==> src/rtl/elastic_skid_fifo.sv <==
// Elastic valid/busy buffer: registered head word plus a circular RAM behind it.
// Busy, valid, data, occupancy and almost-full are all driven from flops.
module elastic_skid_fifo #(
  parameter int D_W      = 32,
  parameter int DEPTH    = 4,
  parameter int AF_LEVEL = 3
) (
  input  logic                       clk,
  input  logic                       rst,
  input  logic                       flush,
  input  logic                       i_v,
  input  logic [D_W-1:0]             i_d,
  output logic                       i_b,
  output logic                       o_v,
  output logic [D_W-1:0]             o_d,
  input  logic                       o_b,
  output logic [$clog2(DEPTH+1)-1:0] count,
  output logic                       almost_full
);

  localparam int RAM_D = DEPTH - 1;
  localparam int PW    = (RAM_D > 1) ? $clog2(RAM_D) : 1;
  localparam int CW    = $clog2(DEPTH + 1);
  localparam logic [PW-1:0] PTR_LAST = PW'(RAM_D - 1);

  logic [D_W-1:0] ram [RAM_D];

  logic           o_v_q, o_v_d;
  logic [D_W-1:0] o_d_q, o_d_d;
  logic           i_b_q, i_b_d;
  logic           af_q, af_d;
  logic [CW-1:0]  count_q, count_d;
  logic [PW-1:0]  rd_ptr_q, rd_ptr_d;
  logic [PW-1:0]  wr_ptr_q, wr_ptr_d;

  logic push, pop, ram_empty, load_out, ram_we;

  function automatic logic [PW-1:0] ptr_inc(input logic [PW-1:0] p);
    return (p == PTR_LAST) ? '0 : p + 1'b1;
  endfunction

  always_comb begin
    push      = i_v & ~i_b_q;
    pop       = o_v_q & ~o_b;
    // RAM occupancy is total occupancy minus the head word
    ram_empty = (count_q == CW'(o_v_q));
    load_out  = ~o_v_q | pop;
    ram_we    = push & ~(load_out & ram_empty) & ~flush & ~rst;

    o_v_d    = o_v_q;
    o_d_d    = o_d_q;
    rd_ptr_d = rd_ptr_q;
    wr_ptr_d = wr_ptr_q;

    if (load_out) begin
      if (!ram_empty) begin
        o_v_d    = 1'b1;
        o_d_d    = ram[rd_ptr_q];
        rd_ptr_d = ptr_inc(rd_ptr_q);
      end else if (push) begin
        o_v_d = 1'b1;
        o_d_d = i_d;
      end else begin
        o_v_d = 1'b0;
      end
    end
    if (ram_we) begin
      wr_ptr_d = ptr_inc(wr_ptr_q);
    end

    count_d = count_q + CW'(push) - CW'(pop);
    i_b_d   = (count_d == CW'(DEPTH));
    af_d    = (count_d >= CW'(AF_LEVEL));

    if (flush) begin
      o_v_d    = 1'b0;
      count_d  = '0;
      i_b_d    = 1'b0;
      af_d     = 1'b0;
      rd_ptr_d = '0;
      wr_ptr_d = '0;
    end
  end

  always_ff @(posedge clk) begin
    if (rst) begin
      o_v_q    <= 1'b0;
      o_d_q    <= '0;
      i_b_q    <= 1'b0;
      af_q     <= 1'b0;
      count_q  <= '0;
      rd_ptr_q <= '0;
      wr_ptr_q <= '0;
    end else begin
      o_v_q    <= o_v_d;
      o_d_q    <= o_d_d;
      i_b_q    <= i_b_d;
      af_q     <= af_d;
      count_q  <= count_d;
      rd_ptr_q <= rd_ptr_d;
      wr_ptr_q <= wr_ptr_d;
    end
  end

  always_ff @(posedge clk) begin
    if (ram_we) begin
      ram[wr_ptr_q] <= i_d;
    end
  end

  assign i_b         = i_b_q;
  assign o_v         = o_v_q;
  assign o_d         = o_d_q;
  assign count       = count_q;
  assign almost_full = af_q;

endmodule

==> config.mk <==
export PLATFORM = asap7
export DESIGN_NAME = elastic_skid_fifo
export DESIGN_NICKNAME = d
export VERILOG_FILES = /design/src/rtl/elastic_skid_fifo.sv
export SDC_FILE = /design/constraint.sdc
export NUM_CORES = 1
export LEC_CHECK = 0
export BUFFER_PORTS_ARGS = -buffer_cell BUFx2_ASAP7_75t_R
export CAP_MARGIN = 20
export CORE_MARGIN = 2
export CORE_UTILIZATION = 42
export CORNER = BC
export CTS_CLUSTER_SIZE = 25
export DETAILED_ROUTE_END_ITERATION = 6
export GPL_TIMING_DRIVEN = 0
export PLACE_DENSITY = 0.74
export SLEW_MARGIN = 20
export SYNTH_ARGS = -nofsm -noshare
export SYNTH_HDL_FRONTEND = slang
export SYNTH_SLANG_ARGS = --single-unit
==> constraint.sdc <==
# times in ps, capacitances in fF
create_clock -name clk -period 340 [get_ports clk]
set_clock_uncertainty 10 [all_clocks]
set_input_delay 0 -clock clk [delete_from_list [all_inputs] [get_ports clk]]
set_output_delay 0 -clock clk [all_outputs]
set_load 3 [all_outputs]
## Yosys cells after proc, flatten, opt, wreduce, memory -nomap -nowiden

Memories as Yosys holds them, arrays and structs flattened. A register that Yosys moved wholly into a read port is not among the register bits.
Index checks and enable logic that the tools add are counted.
Widths: inputs -> output; s select.

| word-level totals | value |
|---|---|
| RAM bits | 96 |
| memories | 1 |
| register bits | 42 |
| word-level logic and storage cells | 45 |

| cells by class | value |
|---|---|
| $add $sub $neg | 4 |
| bitwise logic cells | 14 |
| reductions and logical operators | 3 |
| multiplexer cells | 10 |
| eq/ne operators | 5 |
| $lt $le $gt $ge | 1 |

Memories:

| name | depth | width | read ports | clocked after memory_dff | wr ports | RTL line | source |
|---|---|---|---|---|---|---|---|
| ram | 3 | 32 | 1 | 1 | 1 | 26 | `logic [D_W-1:0] ram [RAM_D];` |

Operator list:

| operator | number |
|---|---|
| $mux 32 | 2 |
| $mux 2 | 4 |
| $not 1->1 | 7 |
| $and 1x1->1 | 6 |
| $add 2x1->2 const B | 2 |
| $eq 2x2->1 const B | 2 |
| $mux 1 | 4 |
| $reduce_and 2->1 | 2 |
| $add 3x1->3 | 1 |
| $eq 3x1->1 | 1 |
| $eq 3x3->1 const B | 1 |
| $ge 3x2->1 const B | 1 |
| $sub 3x1->3 | 1 |
| $ne 2x2->1 const B | 1 |
| $reduce_or 2->1 | 1 |
| $or 1x1->1 | 1 |

## Depth between registers and ports, before layout

Gate-level depths: netlist of the first run.

| logic depth | value |
|---|---|
| word-level depth | 10 |
| gate-level depth with buffers | 8 |
| mapped depth without buffers | 8 |

## Worst setup path after synthesis of the first run

No wires, ideal clock.

| path | value |
|---|---|
| path type | register to register |
| start | register i_b_q, in the netlist i_b |
| end | register i_b_q, in the netlist i_b |
| data arrival time | 198.9 ps |
| data required time | 314.6 ps |
| period minus slack after synthesis | 224.3 ps |
| library setup time | 15.4 ps |
| path slack | 115.7 ps |
| path buffers | 0 |
| cell stages (with the launch flop) | 9 |
| path through | DFFHQNx1 > OA211x2 > NOR2x1 > NOR2x1 > FAx1 > XNOR2x2 > XNOR2x2 > NOR2x1 > AND3x1 |

| between the ends | value |
|---|---|
| cells in the longest elaborated chain, start to end | 5 |

Ends and longest elaborated chain:

| element | RTL line | source |
|---|---|---|
| from (decl) | 30 | `logic i_b_q, i_b_d;` |
| from (signal assigned) | 97 | `i_b_q <= i_b_d;` |
| $not 1->1 | 43 | `push = i_v & ~i_b_q;` |
| $and 1x1->1 | 43 |  |
| $add 3x1->3 | 71 | `count_d = count_q + CW'(push) - CW'(pop);` |
| $sub 3x1->3 | 71 |  |
| $eq 3x3->1 | 72 | `i_b_d = (count_d == CW'(DEPTH));` |

No other way between the ends.
A chain may end at the register's enable or synchronous reset.

## Final worst setup path of the first run

| path | value |
|---|---|
| start | register count_q[0], in the netlist count[0] |
| end | memory ram[1][23] |

| between the ends | value |
|---|---|
| cells in the longest elaborated chain, start to end | 8 |

Ends and longest elaborated chain:

| element | RTL line | source |
|---|---|---|
| from (decl) | 32 | `logic [CW-1:0] count_q, count_d;` |
| from (signal assigned) | 99 | `count_q <= count_d;` |
| $eq 3x1->1 | 46 | `ram_empty = (count_q == CW'(o_v_q));` |
| $and 1x1->1 | 48 | `ram_we = push & ~(load_out & ram_empty) & ~flush & ~rst;` |
| $not 1->1 | 48 |  |
| $and 1x1->1 (3 in series) | 48 |  |
| $mux 1 | 106 | `if (ram_we) begin` |
| $mux 1 (not written as such) | 107 | `ram[wr_ptr_q] <= i_d;` |
| to (decl) | 26 |  |

No other way between the ends.

==> summary.txt, run 1 <==
STA
  – Worst rel slew slack: 0.817
  – Final slew viol count: 0
  – Minimum period implied by the final worst setup slack: 243 ps
  – Final setup viols: 0
  – Final Hold Vio Count: 0
  – Setup_tns: 0 ps
  – Slew @ Worst Pin: between 50 and 60 ps
  – RSZ-0062 raised after global routing: no
  – Post-route setup slack: 96.6 ps
  – Fin crit share: 0.716
  – F_max: 4110 MHz

GRT
  – First-pass GRT wire length: around 4.0 mm
  – Largest net degree at the start of global routing: 17
  – GRT Overall Usage: 0.0801
  – Vias in the first global route: 7907
  – Remaining Overflow, GRT: 0

Status
  – Status: finished clean

Clock network
  – # resized after CTS: 0
  – CTS Hold Buffers Added: 207
  – TritonCTS Buffers: 17
  – Later-pin clock latency in the skew report: 67 ps
  – CTS sink count: 140
  – Clk buf depth: 2
  – CTS tree: done
  – Post-CTS setup repair buffer count: 0
  – # H-tree levels: 4
  – Root buffer cell: BUFx4
  – Worst-path clk slew: 12 ps

Worst setup path
  – Crit path capture type: register
  – Crit path from: count[0]$_SDFF_PP0_
  – Critical path arrival: 290 ps
  – Setup crit end: ram[1][23]$_DFFE_PP_
  – RR Startpoint: count[0]$_SDFF_PP0_
  – Reg2reg path depth: 8
  – Crit path kind: reg -> reg
  – Reg2Reg Setup Slack: 97 ps
  – Crit path max fanout: 10
  – CP required: 386 ps
  – Setup crit start kind: register
  – Reg2reg end: ram[1][23]$_DFFE_PP_

Placed design
  – Pre-CTS setup slack: around 110 ps
  – Final Wtd Congestion: ~0.57
  – IO Port Bufs: 74
  – HPWL Detailed: 1.72 mm

Die
  – Die height: 19.8 um
  – # IOs: 75
  – Die Area: between 300 and 400 um^2
  – Initial core utilization: 0.427
  – Core area: 247 um^2
  – Die Wd: 19.8 um
  – Row Count: 58

Final layout
  – Area Overhead vs Synth: 28.2%
  – Multi-input logic area: 51.2 um^2
  – N_diodes: 0
  – Share of cells above drive strength 1: 0.532
  – Register Area: ~40 um^2
  – Nets: 1154
  – Leading cell type in the layout, fill and taps excluded: BUFx2
  – Fill count: 1278
  – Commonest non-fill, non-tap cells in the layout: BUFx2 (320), INVx1 (142), DFFHQNx1 (140)

Hold path
  – Worst Hold Class: in -> reg
  – Worst Hold Path Cells: 7

Yosys
  – Post-Syn Nets: 848
  – FFs w/ async S/R, synth: 0
  – XOR/XNOR Fraction of Synth Area: 0.00775
  – Count of different cell masters after synthesis: 28
  – Mapped Cells: 810
  – Mapped cell area: 105 um^2
  – Complex-gate fraction of the synthesized area: 0.232
  – Sequential share of the synthesized area: 0.387
  – Simple-gate share of the synthesized area: 0.245
  – Synth warnings: 1
  – Flops & latches, synth: 140
  – Post-Syn Area per Cell: 0.130 um^2
  – Largest family of logic cells by synthesized area: simple AND/OR/NAND/NOR gates
  – Adder-Cell Fraction of Synth Area: 0.00194
  – Most used DFF post-synth: DFFHQNx1

Routing
  – DRT Pass-1 Iters: 4
  – Via density: 6.73
  – # DRC: 0
  – Wl on M2: 1.00 mm
  – Routed WL: around 2.6 mm
  – Detail Route M3 WL: 1.25 mm
  – M4 Routed Length: roughly 270 um
  – Final ANT Viol Nets: 0
  – Initial DRC count: 179
  – Via Count: 8377
  – Wire per inst: 2.08 um

Pwr
  – Sequential Power Share: 0.402
  – NetSw: 0.628 mW
  – Peak VDD IR: 4.95 mV
  – Clock network power share: 0.296
  – Switching share of total power: 0.280
  – P_int: 1.62 mW
  – Pleak: between 90 and 100 nW
  – Comb pwr share: 0.302
  – Cell Pwr Density: 16600 nW/um^2

Job
  – Max Cap Violations: 0
[synth_stat cells (4+ instances only)]
cell,count,area [um^2]
OR3x1,128,11.2
AND2x2,35,3.06
BUFx6f,21,3.06
INVx1,142,6.21
NOR2x1,6,0.525
XNOR2x2,4,0.642
OA21x2,98,10.0
AND5x1,32,3.73
OA211x2,4,0.467
BUFx3,7,0.612
BUFx4f,7,0.816
AND3x1,33,2.89
AO211x2,32,7.46
NAND2x1,4,0.350
AOI211x1,33,5.77
DFFHQNx1,140,40.8
OR2x2,35,3.06
BUFx2,32,2.33
[layer usage]
metal / up-vias / track usage / share of wire
M7: - / 0 / 0
M6: 0 / 0 / 0
M5: 0 / 0.0189 / 0.026
M4: 62 / 0.0228 / 0.10
M3: 460 / 0.162 / 0.48
M2: 4503 / 0.185 / 0.39
M1: 3352 / - / -
[power groups by stage]
stage                     logic (mW)  registers (mW)  clock network (mW)
after global routing           0.706           0.908               0.686
after CTS                      0.675           0.902               0.666
after detailed placement       0.609           0.920                   0
final                          0.678           0.902               0.666
after global placement         0.605           0.919                   0
after floorplan                0.516           0.913                   0
[kinds of logic (layout without fill, tap and decap cells)]
logic type | Yosys count | count (layout)
flip-flops | 140 | 140
adder cells (fa/ha/maj) | 1 | 1
AO/OA/AOI/OAI | 173 | 173
buffers and inverters | 210 | 529
XOR/XNOR | 5 | 5
AND/OR/NAND/NOR | 281 | 281
[worst max-delay path: stages (launching register included)]
cell	delay (ps)
DFFHQNx1	50
XNOR2x1	28
OA211x2	40
BUFx12f	18
BUFx4f	20
OR3x1	22
BUFx2	14
OA21x2	12
BUFx2	13
[state kept, by name, indices dropped and copies added (netlist names), named ones only]
signal       cells
i_b              1
ram             96
o_v              1
count            3
rd_ptr_q         2
o_d             32
almost_full      1
wr_ptr_q         2
[worst min-delay path by stage]
stage | start | endpoint | slack (ps)
finish | o_b | count[0]$_SDFF_PP0_ | 0.4
global route | i_d[2] | ram[2][2]$_DFFE_PP_ | 1
CTS | o_b | almost_full$_SDFF_PP0_ | -23
detailed placement | flush | register | 23
global placement | i_v | o_v$_SDFFE_PP0P_ | 22
floorplan | i_v | o_v$_SDFFE_PP0P_ | 3
[metrics by stage]
stage / total power, mW / hold slack [ps] / area (um^2) / instances / utilization
6_report: 2.25 / 0.354 / 135 / 1245 / 0.547
5_1_grt: 2.30 / 1.46 / 135 / 1245 / 0.547
4_1_cts: 2.24 / -22.7 / 135 / 1239 / 0.545
3_5_place_dp: 1.53 / 23.3 / 114 / 1000 / 0.462
3_3_place_gp: 1.52 / 22.0 / 114 / 1000 / 0.462
2_1_floorplan: 1.43 / 2.78 / 105 / 810 / -
[layout make-up]
type / count / area share
plain buffers: 68 / 0.0525
clock buffers: 25 / 0.0356
clock inverters: 7 / 0.00421
inverters: 142 / 0.0460
multi-input cells: 460 / 0.379
flip-flops and latches: 140 / 0.302
well taps: 116 / 0.0250
repair buffers: 287 / 0.155
Power figures use the tool's default switching activity.
==> run 2: changes to the inputs <==
==> constraint.sdc (replaced) <==
# times in ps, capacitances in fF
create_clock -name clk -period 240 [get_ports clk]
set_clock_uncertainty 10 [all_clocks]
set_input_delay 0 -clock clk [delete_from_list [all_inputs] [get_ports clk]]
set_output_delay 0 -clock clk [all_outputs]
set_load 3 [all_outputs]
==> summary.txt, run 2 (synthesis gave the netlist of run 1 again) <==
Routing
  – Wire per inst: 2.07 um (-0.55%)
  – Initial DRC count: 146 (-18%)
  – Via density: 6.70 (-0.38%)
  – # DRC: 0 (unchanged)
  – Via Count: 8365 (-0.14%)
  – Final ANT Viol Nets: 0 (unchanged)
  – DRT Pass-1 Iters: 4 (unchanged)
  – Routed WL: 2.58 mm (-0.31%)

Clock network
  – TritonCTS Buffers: 17 (unchanged)
  – # H-tree levels: 4 (unchanged)
  – Worst-path clk slew: 12 ps (about the same)
  – Clk buf depth: 2 (unchanged)
  – CTS tree: done
  – Later-pin clock latency in the skew report: 66 ps (about the same)
  – CTS sink count: 140 (unchanged)
  – Root buffer cell: BUFx4

STA
  – F_max: 4310 MHz (+5.0%)
  – RSZ-0062 raised after global routing: no
  – Post-route setup slack: 8.18 ps (-88.5 ps)
  – Fin crit share: 0.966 (+0.250)
  – Slew @ Worst Pin: 56.9 ps (-1.75 ps)
  – Worst rel slew slack: 0.822 (+0.00546)
  – Final setup viols: 0 (unchanged)
  – Final Hold Vio Count: 0 (unchanged)
  – Minimum period implied by the final worst setup slack: 232 ps (-11.5 ps)
  – Setup_tns: 0 ps (unchanged)
  – Final slew viol count: 0 (unchanged)

Final layout
  – Area Overhead vs Synth: 28.5%
  – Final instance area: 135 um^2 (+0.24%)
  – Leading cell type in the layout, fill and taps excluded: BUFx2
  – Max reg flops: 96 (unchanged)
  – Register Area: 40.9 um^2 (+0.11%)
  – N_diodes: 0 (unchanged)
  – Fill count: 1271 (-0.55%)
  – Commonest non-fill, non-tap cells in the layout: BUFx2 (319), INVx1 (142), DFFHQNx1 (137)
  – Largest register by flop count: ram
  – Final core utilization: 0.548 (+0.00130)
  – Multi-input logic area: 51.2 um^2 (unchanged)
  – Share of cells above drive strength 1: 0.536 (+0.00389)
  – Nets: 1157 (+0.26%)

Pwr
  – Total power: 3.18 mW (+42%)
  – Pleak: 91.1 nW (+0.66%)
  – Peak VDD IR: 7.01 mV (+41%)
  – Cell Pwr Density: 23500 nW/um^2 (+41%)

Die
  – Die height: 19.8 um (unchanged)
  – # IOs: 75 (unchanged)
  – Row Count: 58 (unchanged)
  – Die Wd: 19.8 um (unchanged)
  – Initial core utilization: 0.427 (unchanged)
  – Core area: 247 um^2 (unchanged)
  – Die Area: 394 um^2 (unchanged)

Job
  – Max Cap Violations: 0 (unchanged)

Placed design
  – HPWL Detailed: 1.72 mm (unchanged)
  – IO Port Bufs: 74 (unchanged)
  – Placed cell area: 114 um^2 (unchanged)
  – Pre-CTS setup slack: 9.38 ps (-100 ps)
  – Final Wtd Congestion: 0.567 (unchanged)

Hold path
  – Worst Hold Class: in -> reg
  – Hold Startpoint: o_b

Worst setup path
  – RR Startpoint: o_v$_SDFFE_PP0P_
  – Crit path from: o_v$_SDFFE_PP0P_
  – Setup crit end: ram[1][23]$_DFFE_PP_
  – Reg2reg path depth: 8 (unchanged)
  – Crit path capture type: register
  – Reg2Reg Setup Slack: 8 ps (-88 ps)
  – Reg2reg end: ram[1][23]$_DFFE_PP_
  – Crit path kind: reg -> reg
  – CP required: 286 ps (-100 ps)
  – Setup crit start kind: register
  – Crit path max fanout: 10 (unchanged)
  – Critical path arrival: 278 ps (-11 ps)

GRT
  – Vias in the first global route: 7907 (unchanged)
  – GRT Overall Usage: 0.0801 (unchanged)
  – First-pass GRT wire length: 4.03 mm (unchanged)
  – Largest net degree at the start of global routing: 17 (unchanged)
  – Remaining Overflow, GRT: 0 (unchanged)

Status
  – Status: finished clean
-- run 2: cell count changes in the layout (fill, tap and decap cells not counted) --
cell      change
BUFx2         -1
DFFHQNx1      -3
DFFHQNx2      +3
BUFx3         +4
-- run 2: worst min-delay path by stage --
stage,end,slack [ps],cells past startpoint
detailed placement,register,23,3
global route,count[1]$_SDFF_PP0_,1,7
finish,i_b$_SDFF_PP0_,2,7
CTS,almost_full$_SDFF_PP0_,-23,5
global placement,o_v$_SDFFE_PP0P_,22,3
floorplan,o_v$_SDFFE_PP0P_,3,2
-- run 2: layer usage --
metal  part of all wire  track usage  wire (um)
M2                 0.39        0.185        996
M3                 0.48        0.162       1240
M4                 0.11       0.0228        279
M5                0.026       0.0189         67
M6                    0            0          0
M7                    0            0          0
-- run 2: area by class of cell --
cell class | instances | share of cell area
flip-flops and latches | 140 | 0.302
clock buffers | 25 | 0.0355
repair buffers | 290 | 0.157
well taps | 116 | 0.0250
clock inverters | 7 | 0.00420
inverters | 142 | 0.0459
plain buffers | 68 | 0.0523
multi-input cells | 460 | 0.378
-- run 2: metrics by stage --
step,cells,hold slack (ps)
6_report,1248,2.00
5_1_grt,1248,1.32
4_1_cts,1239,-22.7
3_5_place_dp,1000,23.3
3_3_place_gp,1000,22.0
2_1_floorplan,810,2.78
-- run 2: critical path, stage by stage, from the launching register on --
cell,delay (ps)
DFFHQNx2,51
XNOR2x1,22
OA211x2,34
BUFx12f,18
BUFx4f,20
OR3x1,22
BUFx2,14
OA21x2,12
BUFx2,13
-- run 2: where the power goes --
group	internal, mW	switching [mW]	leakage, nW	total [mW]
clock	0.568	0.375	4.92	0.943
sequential	1.19	0.0910	22.5	1.28
combinational	0.539	0.423	63.7	0.963
total	2.29	0.889	91.1	3.18
-- run 2: what timing repair did --
action,4_1_cts,5_1_grt
hold endpoints to repair,140,10
endpoints found under the setup margin,0,29
setup buffers,0,4
hold buffers,207,5
resized for setup,0,3
